## src/rtl/layer_sched_pkg.sv

```systemverilog
// Shared definitions for the layer scheduler: op codes, FSM encodings and
// the latched layer configuration.
package layer_sched_pkg;
  localparam int unsigned BURST_LEN = 8;

  localparam logic [2:0] OP_CONV  = 3'd1;
  localparam logic [2:0] OP_MPOOL = 3'd2;
  localparam logic [2:0] OP_APOOL = 3'd3;

  localparam logic [2:0] S_IDLE  = 3'd0;
  localparam logic [2:0] S_CFG   = 3'd1;
  localparam logic [2:0] S_FETCH = 3'd2;
  localparam logic [2:0] S_WAITF = 3'd3;
  localparam logic [2:0] S_RUN   = 3'd4;
  localparam logic [2:0] S_DONE  = 3'd5;

  typedef struct packed {
    logic [2:0]  op;
    logic [7:0]  kernel;
    logic [3:0]  stride;
    logic [7:0]  i_side;
    logic [7:0]  o_side;
    logic [15:0] i_channel;
    logic [15:0] o_channel;
  } cfg_t;

  function automatic logic op_legal(input logic [2:0] op);
    return (op == OP_CONV) || (op == OP_MPOOL) || (op == OP_APOOL);
  endfunction
endpackage

```

## src/rtl/layer_sched_if.sv

```systemverilog
// Command, DMA and engine signals of the layer scheduler.
interface layer_sched_if;
  logic        cmd_valid, cmd_ready;
  logic [2:0]  cmd_op;
  logic [7:0]  cmd_kernel;
  logic [3:0]  cmd_stride;
  logic [7:0]  cmd_i_side, cmd_o_side;
  logic [15:0] cmd_i_channel, cmd_o_channel;
  logic        fetch_req, fetch_done;
  logic [7:0]  fetch_row;
  logic        engine_valid, gemm_finish, engine_ready;
  logic [2:0]  op_type;
  logic [7:0]  kernel, i_side, o_side, kernel_size, row_cnt;
  logic [3:0]  stride;
  logic [15:0] i_channel, o_channel, stride2;
  logic        layer_done, err_tmo;

  modport slave (
    input  cmd_valid, cmd_op, cmd_kernel, cmd_stride, cmd_i_side, cmd_o_side,
           cmd_i_channel, cmd_o_channel, fetch_done, gemm_finish, engine_ready,
    output cmd_ready, fetch_req, fetch_row, engine_valid, op_type, kernel, stride,
           i_side, o_side, i_channel, o_channel, kernel_size, stride2, row_cnt,
           layer_done, err_tmo
  );

  modport master (
    output cmd_valid, cmd_op, cmd_kernel, cmd_stride, cmd_i_side, cmd_o_side,
           cmd_i_channel, cmd_o_channel, fetch_done, gemm_finish, engine_ready,
    input  cmd_ready, fetch_req, fetch_row, engine_valid, op_type, kernel, stride,
           i_side, o_side, i_channel, o_channel, kernel_size, stride2, row_cnt,
           layer_done, err_tmo
  );
endinterface

```

## src/rtl/layer_sched_watchdog.sv

```systemverilog
// Saturating RUN-time watchdog; tmo holds once the counter reaches all-ones.
module sched_watchdog #(
  parameter int TMO_W = 24
) (
  input  logic clk,
  input  logic rst,
  input  logic en,
  input  logic clr,
  output logic tmo
);
  logic [TMO_W-1:0] cnt;

  assign tmo = &cnt;

  always_ff @(posedge clk or posedge rst) begin
    if (rst)              cnt <= '0;
    else if (clr)         cnt <= '0;
    else if (en && !tmo)  cnt <= cnt + TMO_W'(1);
  end
endmodule

```

## src/rtl/layer_sched.sv

```systemverilog
// Layer scheduler: latches a layer command, then loops fetch -> run per output
// row until o_side rows complete, the engine ends the layer, or the watchdog fires.
module layer_sched
  import layer_sched_pkg::*;
#(
  parameter int TMO_W = 24
) (
  input logic         clk,
  input logic         rst,
  layer_sched_if.slave bus
);
  logic [2:0] state;
  cfg_t       cfg;
  logic [7:0] kernel_size, row_cnt;
  logic [15:0] stride2;
  logic       err_tmo, row_end, tmo;

  // row_end marks the idle cycle after gemm_finish where the new row_cnt is judged
  sched_watchdog #(.TMO_W(TMO_W)) u_wdog (
    .clk(clk), .rst(rst),
    .en (state == S_RUN && !row_end),
    .clr(state != S_RUN),
    .tmo(tmo)
  );

  always_ff @(posedge clk or posedge rst) begin
    if (rst) begin
      state       <= S_IDLE;
      cfg         <= '0;
      kernel_size <= '0;
      stride2     <= '0;
      row_cnt     <= '0;
      err_tmo     <= 1'b0;
      row_end     <= 1'b0;
    end else begin
      case (state)
        S_IDLE: if (bus.cmd_valid) begin
          cfg     <= '{op: bus.cmd_op, kernel: bus.cmd_kernel, stride: bus.cmd_stride,
                       i_side: bus.cmd_i_side, o_side: bus.cmd_o_side,
                       i_channel: bus.cmd_i_channel, o_channel: bus.cmd_o_channel};
          row_cnt <= '0;
          err_tmo <= 1'b0;
          state   <= S_CFG;
        end
        S_CFG: begin
          kernel_size <= cfg.kernel * cfg.kernel;
          stride2     <= 16'(cfg.kernel) * 16'(cfg.stride);
          // illegal or empty layers are consumed without touching the DMA
          state       <= (op_legal(cfg.op) && cfg.o_side != 8'd0) ? S_FETCH : S_DONE;
        end
        S_FETCH: state <= bus.fetch_done ? S_RUN : S_WAITF;
        S_WAITF: if (bus.fetch_done) state <= S_RUN;
        S_RUN: begin
          if (bus.engine_ready) begin
            row_cnt <= cfg.o_side;
            row_end <= 1'b0;
            state   <= S_DONE;
          end else if (row_end) begin
            row_end <= 1'b0;
            state   <= (row_cnt == cfg.o_side) ? S_DONE : S_FETCH;
          end else if (tmo) begin
            err_tmo <= 1'b1;
            state   <= S_DONE;
          end else if (bus.gemm_finish) begin
            row_cnt <= row_cnt + 8'd1;
            row_end <= 1'b1;
          end
        end
        S_DONE:  state <= S_IDLE;
        default: state <= S_IDLE;
      endcase
    end
  end

  assign bus.cmd_ready    = (state == S_IDLE);
  assign bus.fetch_req    = (state == S_FETCH);
  assign bus.fetch_row    = (state == S_FETCH) ? row_cnt * {4'd0, cfg.stride} : 8'd0;
  assign bus.engine_valid = (state == S_RUN) && !row_end && !tmo;
  assign bus.layer_done   = (state == S_DONE);
  assign bus.op_type      = cfg.op;
  assign bus.kernel       = cfg.kernel;
  assign bus.stride       = cfg.stride;
  assign bus.i_side       = cfg.i_side;
  assign bus.o_side       = cfg.o_side;
  assign bus.i_channel    = cfg.i_channel;
  assign bus.o_channel    = cfg.o_channel;
  assign bus.kernel_size  = kernel_size;
  assign bus.stride2      = stride2;
  assign bus.row_cnt      = row_cnt;
  assign bus.err_tmo      = err_tmo;
endmodule
```

## src/flat_wrapper.sv

```systemverilog
// flat-port wrapper written by rule: the top's interface ports become plain ports
module layer_sched_flat import layer_sched_pkg::*;
#(
  parameter int TMO_W = 24
)
  (clk, rst, bus_cmd_valid, bus_cmd_op, bus_cmd_kernel, bus_cmd_stride, bus_cmd_i_side, bus_cmd_o_side, bus_cmd_i_channel, bus_cmd_o_channel, bus_fetch_done, bus_gemm_finish, bus_engine_ready, bus_cmd_ready, bus_fetch_req, bus_fetch_row, bus_engine_valid, bus_op_type, bus_kernel, bus_stride, bus_i_side, bus_o_side, bus_i_channel, bus_o_channel, bus_kernel_size, bus_stride2, bus_row_cnt, bus_layer_done, bus_err_tmo);
  layer_sched_if bus_i ();
  input logic clk;
  input logic rst;
  input wire logic [$bits(bus_i.cmd_valid)-1:0] bus_cmd_valid;
  input wire logic [$bits(bus_i.cmd_op)-1:0] bus_cmd_op;
  input wire logic [$bits(bus_i.cmd_kernel)-1:0] bus_cmd_kernel;
  input wire logic [$bits(bus_i.cmd_stride)-1:0] bus_cmd_stride;
  input wire logic [$bits(bus_i.cmd_i_side)-1:0] bus_cmd_i_side;
  input wire logic [$bits(bus_i.cmd_o_side)-1:0] bus_cmd_o_side;
  input wire logic [$bits(bus_i.cmd_i_channel)-1:0] bus_cmd_i_channel;
  input wire logic [$bits(bus_i.cmd_o_channel)-1:0] bus_cmd_o_channel;
  input wire logic [$bits(bus_i.fetch_done)-1:0] bus_fetch_done;
  input wire logic [$bits(bus_i.gemm_finish)-1:0] bus_gemm_finish;
  input wire logic [$bits(bus_i.engine_ready)-1:0] bus_engine_ready;
  output wire logic [$bits(bus_i.cmd_ready)-1:0] bus_cmd_ready;
  output wire logic [$bits(bus_i.fetch_req)-1:0] bus_fetch_req;
  output wire logic [$bits(bus_i.fetch_row)-1:0] bus_fetch_row;
  output wire logic [$bits(bus_i.engine_valid)-1:0] bus_engine_valid;
  output wire logic [$bits(bus_i.op_type)-1:0] bus_op_type;
  output wire logic [$bits(bus_i.kernel)-1:0] bus_kernel;
  output wire logic [$bits(bus_i.stride)-1:0] bus_stride;
  output wire logic [$bits(bus_i.i_side)-1:0] bus_i_side;
  output wire logic [$bits(bus_i.o_side)-1:0] bus_o_side;
  output wire logic [$bits(bus_i.i_channel)-1:0] bus_i_channel;
  output wire logic [$bits(bus_i.o_channel)-1:0] bus_o_channel;
  output wire logic [$bits(bus_i.kernel_size)-1:0] bus_kernel_size;
  output wire logic [$bits(bus_i.stride2)-1:0] bus_stride2;
  output wire logic [$bits(bus_i.row_cnt)-1:0] bus_row_cnt;
  output wire logic [$bits(bus_i.layer_done)-1:0] bus_layer_done;
  output wire logic [$bits(bus_i.err_tmo)-1:0] bus_err_tmo;
  assign bus_i.cmd_valid = bus_cmd_valid;
  assign bus_i.cmd_op = bus_cmd_op;
  assign bus_i.cmd_kernel = bus_cmd_kernel;
  assign bus_i.cmd_stride = bus_cmd_stride;
  assign bus_i.cmd_i_side = bus_cmd_i_side;
  assign bus_i.cmd_o_side = bus_cmd_o_side;
  assign bus_i.cmd_i_channel = bus_cmd_i_channel;
  assign bus_i.cmd_o_channel = bus_cmd_o_channel;
  assign bus_i.fetch_done = bus_fetch_done;
  assign bus_i.gemm_finish = bus_gemm_finish;
  assign bus_i.engine_ready = bus_engine_ready;
  assign bus_cmd_ready = bus_i.cmd_ready;
  assign bus_fetch_req = bus_i.fetch_req;
  assign bus_fetch_row = bus_i.fetch_row;
  assign bus_engine_valid = bus_i.engine_valid;
  assign bus_op_type = bus_i.op_type;
  assign bus_kernel = bus_i.kernel;
  assign bus_stride = bus_i.stride;
  assign bus_i_side = bus_i.i_side;
  assign bus_o_side = bus_i.o_side;
  assign bus_i_channel = bus_i.i_channel;
  assign bus_o_channel = bus_i.o_channel;
  assign bus_kernel_size = bus_i.kernel_size;
  assign bus_stride2 = bus_i.stride2;
  assign bus_row_cnt = bus_i.row_cnt;
  assign bus_layer_done = bus_i.layer_done;
  assign bus_err_tmo = bus_i.err_tmo;
  layer_sched #(.TMO_W(TMO_W)) u_core (.clk(clk), .rst(rst), .bus(bus_i));
endmodule
```

## config.mk

```make
export PLATFORM = asap7
export DESIGN_NAME = layer_sched_flat
export DESIGN_NICKNAME = d
export VERILOG_FILES = /design/src/rtl/layer_sched_pkg.sv /design/src/rtl/layer_sched_if.sv /design/src/rtl/layer_sched_watchdog.sv /design/src/rtl/layer_sched.sv /design/src/flat_wrapper.sv
export SDC_FILE = /design/constraint.sdc
export NUM_CORES = 1
export LEC_CHECK = 0
export ABC_AREA = 1
export CAP_MARGIN = 10
export CORE_ASPECT_RATIO = 0.5
export CORE_MARGIN = 1
export CORE_UTILIZATION = 53
export CORNER = BC
export CTS_CLUSTER_SIZE = 25
export DETAILED_ROUTE_END_ITERATION = 10
export DONT_BUFFER_PORTS = 1
export GPL_TIMING_DRIVEN = 0
export PLACE_DENSITY = 0.69
export SLEW_MARGIN = 20
export SYNTH_ARGS = -nofsm -noshare
export SYNTH_HDL_FRONTEND = slang
export SYNTH_SLANG_ARGS = --single-unit
export TNS_END_PERCENT = 100
```

## constraint.sdc

```tcl
# times in ps, capacitances in fF
create_clock -name clk -period 360 [get_ports clk]
set_input_delay 54 -clock clk [delete_from_list [all_inputs] [get_ports clk]]
set_output_delay 54 -clock clk [all_outputs]
set_load 10 [all_outputs]
```

==> results of run 1 <==
==> path summary, 6_finish.rpt <==
path | endpoint | depth (start not counted)
worst min register to register | u_core.u_wdog.cnt[13] | 1
worst max register to register | u_core.bus.stride2[10] | 17
min in group clk | u_core.row_end | 2
worst max-delay path | bus_fetch_row[6] | 12
worst min-delay path | u_core.bus.i_channel[8] | 2
max in group asynchronous | u_core.bus.stride2[6] | 3
==> power groups by stage <==
stage / Combinational (mW) / Sequential, mW / Clock (mW)
CTS: 2.62 / 0.785 / 0.586
detailed placement: 2.48 / 0.791 / 0
floorplan: 2.30 / 0.784 / 0
finish: 2.72 / 0.786 / 0.581
global route: 2.81 / 0.795 / 0.603
global placement: 2.46 / 0.795 / 0
==> metrics by stage <==
step	cells	area (um^2)	hold WS (ps)
2_1_floorplan	1013	122	38.3
3_3_place_gp	1089	124	39.8
3_5_place_dp	1091	125	39.7
4_1_cts	1208	138	0.176
5_1_grt	1225	140	2.14
6_report	1225	140	5.89
==> area by class of cell <==
cell class	count	area, um^2	area share
plain buffers	53	4.71	0.0337
multi-input cells	553	60.6	0.434
well taps	76	2.22	0.0159
inverters	162	7.35	0.0526
repair buffers	106	9.13	0.0653
flip-flops and latches	119	45.1	0.323
tie cells	124	5.42	0.0388
clock buffers	24	4.46	0.0319
clock inverters	8	0.729	0.00522
==> what timing repair did <==
action,4_1_cts,5_1_grt
setup endpoints to repair,8,11
pin swaps,24,33
resized for setup,29,19
hold buffers,63,3
setup buffers,23,15
hold endpoints to repair,88,3
==> routing by layer <==
layer	up-vias	GRT usage	routed length (um)
M1	3140	-	-
M2	4728	0.225	855
M3	550	0.233	1290
M4	165	0.0388	235
M5	0	0.0430	148
M6	0	0	0
M7	-	0	0
==> registers in the layout (all words and copies together) (netlist names) <==
register	cells
u_core.u_wdog.cnt	24
u_core.bus.i_channel	16
u_core.bus.o_channel	16
u_core.bus.stride2	12
u_core.bus.i_side	8
u_core.bus.kernel	8
u_core.bus.o_side	8
u_core.bus.row_cnt	8
u_core.bus.kernel_size	7
u_core.bus.stride	4
u_core.bus.op_type	3
u_core.state	3
u_core.bus.err_tmo	1
u_core.row_end	1
==> worst max-delay path, cell delays in order (launching register included) <==
cell         delay [ps]
DFFASRHQNx1          45
BUFx6f               18
NOR2x2                8
XOR2x2               26
XOR2x2               26
FAx1                 48
FAx1                 24
INVx1                14
FAx1                 18
INVx1                19
FAx1                 27
OA21x2               22
OA21x2               28
==> synth_stat cells <==
cell type    count
FAx1            26
OR5x1            1
INVx2            1
AND5x1           3
AO32x1           9
AO22x1           6
NAND3x1          1
BUFx6f           2
AND2x2          18
NAND2x2          3
OA211x2          2
BUFx2           47
DFFASRHQNx1    119
AOI22x1          8
XOR2x2          29
BUFx4f           2
NAND2x1         46
OR4x2            1
OA21x2          13
OR4x1            5
TIELOx1          1
AOI21x1         23
OAI22x1          3
BUFx3            4
AOI211x1         1
XNOR2x2         17
AO21x1          92
OA31x2           1
NOR2x2           7
NOR3x1           7
TIEHIx1          1
MAJx2            5
XOR2x1           1
NOR2x1         103
AND3x2           1
AND4x1           5
OR2x2            2
OAI21x1         29
INVx1          161
AND3x1          83
AOI221x1         2
==> cells by family (layout without fill, tap and decap cells) <==
group | after synthesis | count (layout) | synth area share
compound gates | 189 | 189 | 0.171
xor+xnor | 47 | 47 | 0.0648
fa+ha+maj | 31 | 31 | 0.0512
buf+inv | 217 | 353 | 0.0978
flops | 119 | 119 | 0.387
other cells | 2 | 124 | 0.000751
simple gates | 286 | 286 | 0.227
==> flow_summary_export.csv, run 1 <==
group,metric,value,unit
synthesis,synth_top_area_share,0.387,
power,power.share.clock,0.142,
worst_setup_path,ff2ff_setup_slack,9,ps
die,die_x,23.0,um
sta,finalCritPeriodShare,1.23,
sta,tightest_slew,116,ps
placement,hpwl,1.89,mm
power,swShare,0.511,
power,ir_drop,8.83,mV
run_status,violations,"setup timing",
sta,finalClockSkew,3.64,ps
cells_and_area,layout_commonest_cell,"INVx1",
detailed_routing,drt_wl_total,2.53,mm
worst_setup_path,worstPathArrival,389,ps
cells_and_area,final_cell_mix,"INVx1 (150), DFFASRHQNx1 (119), TIEHIx1 (119)",
cells_and_area,num_antenna_cells,0,
global_route,overflow,0,
sta,max_freq,2.26,GHz
clock_network,clock_sinks,119,
detailed_routing,vias,8583,
placement,gp_congestion,0.585,
detailed_routing,viasPerCell,7.01,
worst_setup_path,critPathRequiredTime,306,ps
detailed_routing,antenna_left,0,
global_route,grt_pass1_vias,8147,
die,dieArea,287,um^2
synthesis,yosysTopAreaCell,"DFFASRHQNx1",
detailed_routing,first_iter_violations,178,
clock_network,path_clk_slew,11,ps
synthesis,synth_area_per_cell,0.131,um^2
clock_network,cts_buffer_depth,2,
synthesis,synth-seq-area-share,0.387,
hold_path,hp-class,"in2async",
synthesis,syn_area,117,um^2
cells_and_area,syn_to_final_growth,19.9,%
sta,maxSlewHeadroom,0.639,
power,power,4.09,mW
power,seq_power_share,0.192,
power,p_leak,74.1,nW
global_route,grt_start_max_net_pins,49,
power,p_comb_frac,0.666,
worst_setup_path,start_kind,"flip-flop",
placement,io_buffers,0,
cells_and_area,num-fill-cells,1126,
synthesis,syn_inst,891,
power,switchingPower,2.09,mW
sta,final_max_slew_viol_count,0,
clock_network,cts_tree,"done",
sta,finalCriticalPeriod,443,ps
worst_setup_path,reg2reg_from,"u_core.bus.stride[2]",
sta,fin_tns_setup,-273,ps
die,ios,177,
synthesis,yosys_warnings,1,
global_route,grt_util_all_layers,0.110,
detailed_routing,wl_per_cell,2.06,um
die,start_util,0.543,
die,placeableCoreArea,214,um^2
synthesis,synthTopCellsByArea,"DFFASRHQNx1 (39%), NOR2x1 (7.7%), AO21x1 (6.9%)",
die,core.rowCount,38,
synthesis,ys_types,41,
sta,rsz0062_at_grt,"yes",
worst_setup_path,cp_max_fo,3,
cells_and_area,drive_gt1_frac,0.272,
cells_and_area,post-route-util,0.652,
clock_network,insertion_delay,63,ps
synthesis,ys_ff_latch,119,
sta,finalWorstSetupSlack,-82.8,ps
detailed_routing,route.detailed.drc,0,
power,internal-power,2.00,mW
sta,setup_violations,4,
detailed_routing,detail_route.first_pass.iterations,3,
die,dieHeight,12.5,um
clock_network,cts_made_buffers,17,
clock_network,root_buffer,"BUFx4",
run,max-cap-violations,0,
cells_and_area,nets,1231,
worst_setup_path,critPathLaunch,"u_core.bus.stride[2]",
sta,final-hold-violation-count,0,
clock_network,htree_levels,4,
global_route,grt_pass1_wl,4.00,mm
worst_setup_path,cp-end-kind,"output pin",
run_status,outcome,"finished, violations left",
placement,place_ws,-38.1,ps
power,power_density,29300,nW/um^2
worst_setup_path,path_class,"reg2out",
No activity file was read; power rests on OpenSTA's default activity.
==> inputs of run 2 (changes only) <==
Settings changed: ABC_AREA 1 to not set.
==> flow_summary_export.csv, run 2 <==
group,metric,value,unit
synthesis,yosysTopAreaCell,"DFFASRHQNx1",
detailed_routing,vias,8658,
cells_and_area,num_antenna_cells,0,
cells_and_area,largest_register_ffs,24,
clock_network,cts_made_buffers,17,
cells_and_area,layout_commonest_cell,"INVx1",
sta,final-hold-violation-count,0,
cells_and_area,syn_to_final_growth,20.3,%
die,dieHeight,12.5,um
detailed_routing,antenna_left,0,
synthesis,synth_top_area_share,0.387,
detailed_routing,first_iter_violations,196,
global_route,grt_pass1_wl,4.09,mm
clock_network,cts_buffer_depth,2,
synthesis,syn_inst,864,
die,placeableCoreArea,214,um^2
detailed_routing,route.detailed.drc,0,
detailed_routing,drt_wl_total,2.60,mm
die,start_util,0.543,
cells_and_area,final_cell_mix,"INVx1 (124), DFFASRHQNx1 (119), TIEHIx1 (119)",
synthesis,synthTopCellsByArea,"DFFASRHQNx1 (39%), OA21x2 (7.2%), AO21x1 (7.0%)",
global_route,grt_util_all_layers,0.113,
worst_setup_path,path_class,"reg2out",
die,core.rowCount,38,
synthesis,synth_compound_area_frac,0.209,
detailed_routing,detail_route.first_pass.iterations,4,
cells_and_area,nets,1208,
clock_network,clock_sinks,119,
placement,io_buffers,0,
synthesis,synth_area_per_cell,0.135,um^2
synthesis,ys_types,47,
placement,gp_congestion,0.590,
worst_setup_path,critPathRequiredTime,306,ps
global_route,grt_start_max_net_pins,48,
hold_path,hp-class,"in2reg",
synthesis,synth_xor_area_frac,0.0863,
clock_network,path_clk_slew,11,ps
global_route,overflow,0,
sta,maxSlewHeadroom,0.680,
synthesis,synth_fa_ha_area_frac,0.0602,
cells_and_area,post-route-util,0.653,
run_status,violations,"setup timing",
sta,tightest_slew,102,ps
synthesis,async_flop_share,1.00,
synthesis,synthSimpleGateAreaFrac,0.168,
clock_network,cts_tree,"done",
clock_network,insertion_delay,63,ps
cells_and_area,drive_gt1_frac,0.395,
clock_network,htree_levels,4,
synthesis,synth_common_cells,"INVx1 (128), DFFASRHQNx1 (119), AO21x1 (93)",
detailed_routing,viasPerCell,7.22,
die,ios,177,
synthesis,yosys_warnings,1,
worst_setup_path,start_kind,"flip-flop",
global_route,grt_pass1_vias,8199,
die,die_x,23.0,um
worst_setup_path,worstPathArrival,386,ps
placement,hpwl,1.92,mm
sta,finalCritPeriodShare,1.22,
sta,worst_hold_slack,3.92,ps
sta,finalCriticalPeriod,440,ps
sta,final_max_slew_viol_count,0,
sta,finalWorstSetupSlack,-79.8,ps
run_status,outcome,"finished, violations left",
sta,rsz0062_at_grt,"yes",
worst_setup_path,cp_max_fo,10,
synthesis,syn_area,116,um^2
synthesis,synthFlopType,"DFFASRHQNx1",
synthesis,synth_comb_area_leader,"compound AO/OA/AOI/OAI gates",
worst_setup_path,cp-end-kind,"output pin",
clock_network,root_buffer,"BUFx4",
detailed_routing,wl_per_cell,2.17,um
die,dieArea,287,um^2
synthesis,synth-seq-area-share,0.387,
synthesis,ys_ff_latch,119,
synthesis,yosysMostFrequentCell,"INVx1",
sta,max_freq,2.27,GHz
sta,setup_violations,5,
sta,finalClockSkew,3.97,ps
cells_and_area,regMostFlops,"u_core.u_wdog.cnt",
run,max-cap-violations,0,
run 2: cell types whose count changed in the layout (fill, tap and decap cells not counted), moves of 8 or more:
cell,before,now
INVx1,150,124
OA21x2,13,82
OR3x1,0,30
XOR2x2,29,18
AND3x1,83,19
NAND2x1,44,23
OA211x2,2,12
OR2x2,2,21
BUFx3,34,44
AOI21x1,23,6
XNOR2x2,17,37
NOR2x1,95,55
OAI21x1,29,17
MAJx2,5,13
run 2: metal layers:
layer,vias to the layer above,track usage,routed length [um]
M5,0,0.0445,162
M4,173,0.0375,277
M6,0,0,0
M3,637,0.233,1270
M2,4732,0.239,892
M1,3116,-,-
M7,-,0,0
run 2: path summary, 6_finish.rpt:
| check | slack (ps) | start | cells after the start | end |
|---|---|---|---|---|
| worst min register to register | 38 | u_core.bus.stride2[0] | 1 | u_core.bus.stride2[0] |
| worst min-delay path | 4 | bus_cmd_valid | 3 | u_core.state[2] |
| worst max register to register | -39 | u_core.bus.stride[2] | 18 | u_core.bus.stride2[10] |
| max in group asynchronous | 250 | rst | 4 | u_core.bus.stride2[8] |
| min in group asynchronous | 7 | rst | 2 | u_core.bus.i_channel[3] |
| worst max-delay path | -80 | u_core.bus.row_cnt[1] | 13 | bus_fetch_row[7] |
run 2: cell families (layout without fill, tap and decap cells):
kind of cell | Yosys count | in the layout
AND/OR/NAND/NOR | 214 | 214
AO/OA/AOI/OAI | 236 | 236
XOR/XNOR | 62 | 62
flip-flops | 119 | 119
buffers and inverters | 192 | 330
adder cells (fa/ha/maj) | 39 | 39
other | 2 | 124
run 2: layout make-up:
cell class / count / area (um^2)
clock buffer: 24 / 4.39
buffer: 60 / 5.42
timing repair buffer: 111 / 9.67
sequential: 119 / 45.1
multi-input combinational: 551 / 61.6
tie: 124 / 5.42
tap: 76 / 2.22
fill: 1145 / 74.3
clock inverter: 6 / 0.510
inverter: 129 / 5.73
run 2: worst max-delay path: stages (launching register included):
cell	delay, ps
DFFASRHQNx1	43
BUFx3	26
NOR2x2	11
XNOR2x2	22
XNOR2x2	27
FAx1	43
FAx1	23
INVx1	13
FAx1	17
INVx1	13
MAJx2	22
MAJx2	21
XNOR2x2	21
AND2x4	20
run 2: metrics by stage:
step | cells | setup TNS [ps] | instance area (um^2) | setup WS (ps)
floorplan | 986 | -81.3 | 123 | -42.6
global placement | 1062 | -194 | 125 | -67.7
detailed placement | 1064 | -219 | 126 | -70.7
CTS | 1190 | -326 | 139 | -83.4
global route | 1200 | -379 | 140 | -94.4
finish | 1200 | -297 | 140 | -79.8
run 2: what timing repair did:
item / CTS / global route
setup buffers: 34 / 11
pin swaps: 22 / 21
resized for setup: 25 / 9
endpoints found under the setup margin: 12 / 11
hold endpoints to repair: 100 / 0
hold buffers: 65 / 0
Power of run 2 is not shown: default switching activity piles up to over one toggle a cycle in this logic, so the estimate is an artifact.
==> inputs of run 3 (changes only) <==
Settings changed: PLACE_DENSITY 0.69 to 0.8.
==> flow_summary_export.csv, run 3 (synthesis results as in run 2) <==
group,metric,value,unit
cells_and_area,largest_register_ffs,24,
detailed_routing,wl_per_cell,2.17,um
clock_network,cts_buffer_depth,2,
global_route,grt_start_max_net_pins,51,
cells_and_area,layout_commonest_cell,"INVx1",
cells_and_area,drive_gt1_frac,0.397,
clock_network,clock_sinks,119,
global_route,grt_pass1_wl,4.15,mm
cells_and_area,syn_to_final_growth,21.2,%
hold_path,hp-class,"in2reg",
cells_and_area,multi_input_area,61.7,um^2
detailed_routing,dr_wl_m4,283,um
clock_network,path_clk_slew,11,ps
detailed_routing,viasPerCell,7.29,
cells_and_area,num_antenna_cells,0,
clock_network,cts_made_buffers,17,
clock_network,root_buffer,"BUFx4",
worst_setup_path,critPathRequiredTime,306,ps
sta,maxSlewHeadroom,0.677,
cells_and_area,fin_cells,1203,
sta,rsz0062_at_grt,"yes",
cells_and_area,nets,1209,
sta,final_max_slew_viol_count,0,
sta,finalCritPeriodShare,1.24,
cells_and_area,final_cell_mix,"INVx1 (125), DFFASRHQNx1 (119), TIEHIx1 (119)",
detailed_routing,wl_m2,836,um
placement,dp_cells,1064,
worst_setup_path,start_kind,"flip-flop",
detailed_routing,first_iter_violations,211,
detailed_routing,detail_route.first_pass.iterations,4,
sta,finalWorstSetupSlack,-85.9,ps
run,max-cap-violations,0,
sta,tightest_slew,103,ps
sta,worst_hold_slack,3.43,ps
sta,max_freq,2.24,GHz
detailed_routing,drt_wl_total,2.61,mm
placement,gp_congestion,0.567,
placement,dpl_cell_area,126,um^2
cells_and_area,post-route-util,0.659,
die,core.rowCount,38,
clock_network,htree_levels,4,
run_status,outcome,"finished, violations left",
cells_and_area,num-fill-cells,1042,
sta,final-hold-violation-count,0,
worst_setup_path,worstPathArrival,392,ps
worst_setup_path,path_class,"reg2out",
sta,finalClockSkew,5.57,ps
worst_setup_path,cp-end-kind,"output pin",
global_route,grt_util_all_layers,0.113,
die,placeableCoreArea,214,um^2
cells_and_area,regMostFlops,"u_core.u_wdog.cnt",
cells_and_area,seq_area,45.1,um^2
die,ios,177,
die,dieHeight,12.5,um
global_route,overflow,0,
sta,finalCriticalPeriod,446,ps
worst_setup_path,cp_max_fo,3,
clock_network,cts_tree,"done",
clock_network,insertion_delay,64,ps
die,die_x,23.0,um
detailed_routing,antenna_left,0,
detailed_routing,route.detailed.drc,0,
sta,setup_violations,9,
die,dieArea,287,um^2
placement,hpwl,1.91,mm
cells_and_area,finish.instance_area,141,um^2
placement,io_buffers,0,
die,start_util,0.543,
detailed_routing,m3WireLength,1.30,mm
detailed_routing,vias,8767,
run_status,violations,"setup timing",
global_route,grt_pass1_vias,8199,
## run 3: cell types whose count changed in the layout (fill, tap and decap cells not counted), sizes merged
cell  change
INV       +2
BUF       +1
## run 3: what timing repair did
| item | CTS | global route |
|---|---|---|
| hold buffers | 64 | 2 |
| setup endpoints to repair | 12 | 13 |
| resized for setup | 39 | 5 |
| setup buffers | 34 | 12 |
| pin swaps | 29 | 27 |
| hold endpoints to repair | 83 | 10 |
## run 3: worst max-delay path, stage by stage (launching register included)
cell and delay (ps):
DFFASRHQNx1 42, BUFx6f 16, BUFx12f 13, NOR2x2 8
XNOR2x2 22, XNOR2x2 27, FAx1 47, FAx1 23
INVx1 14, FAx1 18, INVx1 12, MAJx2 21
MAJx2 20, XNOR2x2 21, AND2x4 20
## run 3: cell type report
type                            instances  share of cell area
Buffer                                 61              0.0407
Clock buffer                           24              0.0330
Clock inverter                          8             0.00496
Inverter                              129              0.0405
Multi-Input combinational cell        551               0.437
Sequential cell                       119               0.319
Tap cell                               76              0.0157
Tie cell                              124              0.0384
Timing Repair Buffer                  111              0.0706
## run 3: routing by layer
metal,GRT usage,share of wire,vias up
M7,0,0,-
M6,0,0,0
M5,0.0510,0.072,2
M4,0.0331,0.11,178
M3,0.236,0.50,699
M2,0.237,0.32,4765
M1,-,-,3123
## run 3: through the flow
stage	setup slack, ps	setup TNS, ps
final	-85.9	-381
after global routing	-98.6	-498
after CTS	-83.4	-409
after detailed placement	-71.1	-226
after global placement	-65.6	-186
after floorplan	-42.6	-81.3
## run 3: worst paths after layout
| kind | from | end | slack, ps | cells past startpoint |
|---|---|---|---|---|
| setup / recovery | u_core.bus.stride[2] | bus_fetch_row[7] | -86 | 14 |
| hold / removal | bus_cmd_valid | u_core.state[2] | 3 | 3 |
| setup reg to reg | u_core.bus.stride[2] | u_core.bus.stride2[10] | -62 | 20 |
| hold reg to reg | u_core.bus.stride2[0] | u_core.bus.stride2[0] | 38 | 1 |
| max in group asynchronous | rst | u_core.bus.stride2[11] | 279 | 4 |
| min in group asynchronous | rst | u_core.bus.i_channel[1] | 13 | 3 |
Power of run 3 is left out for the same reason.
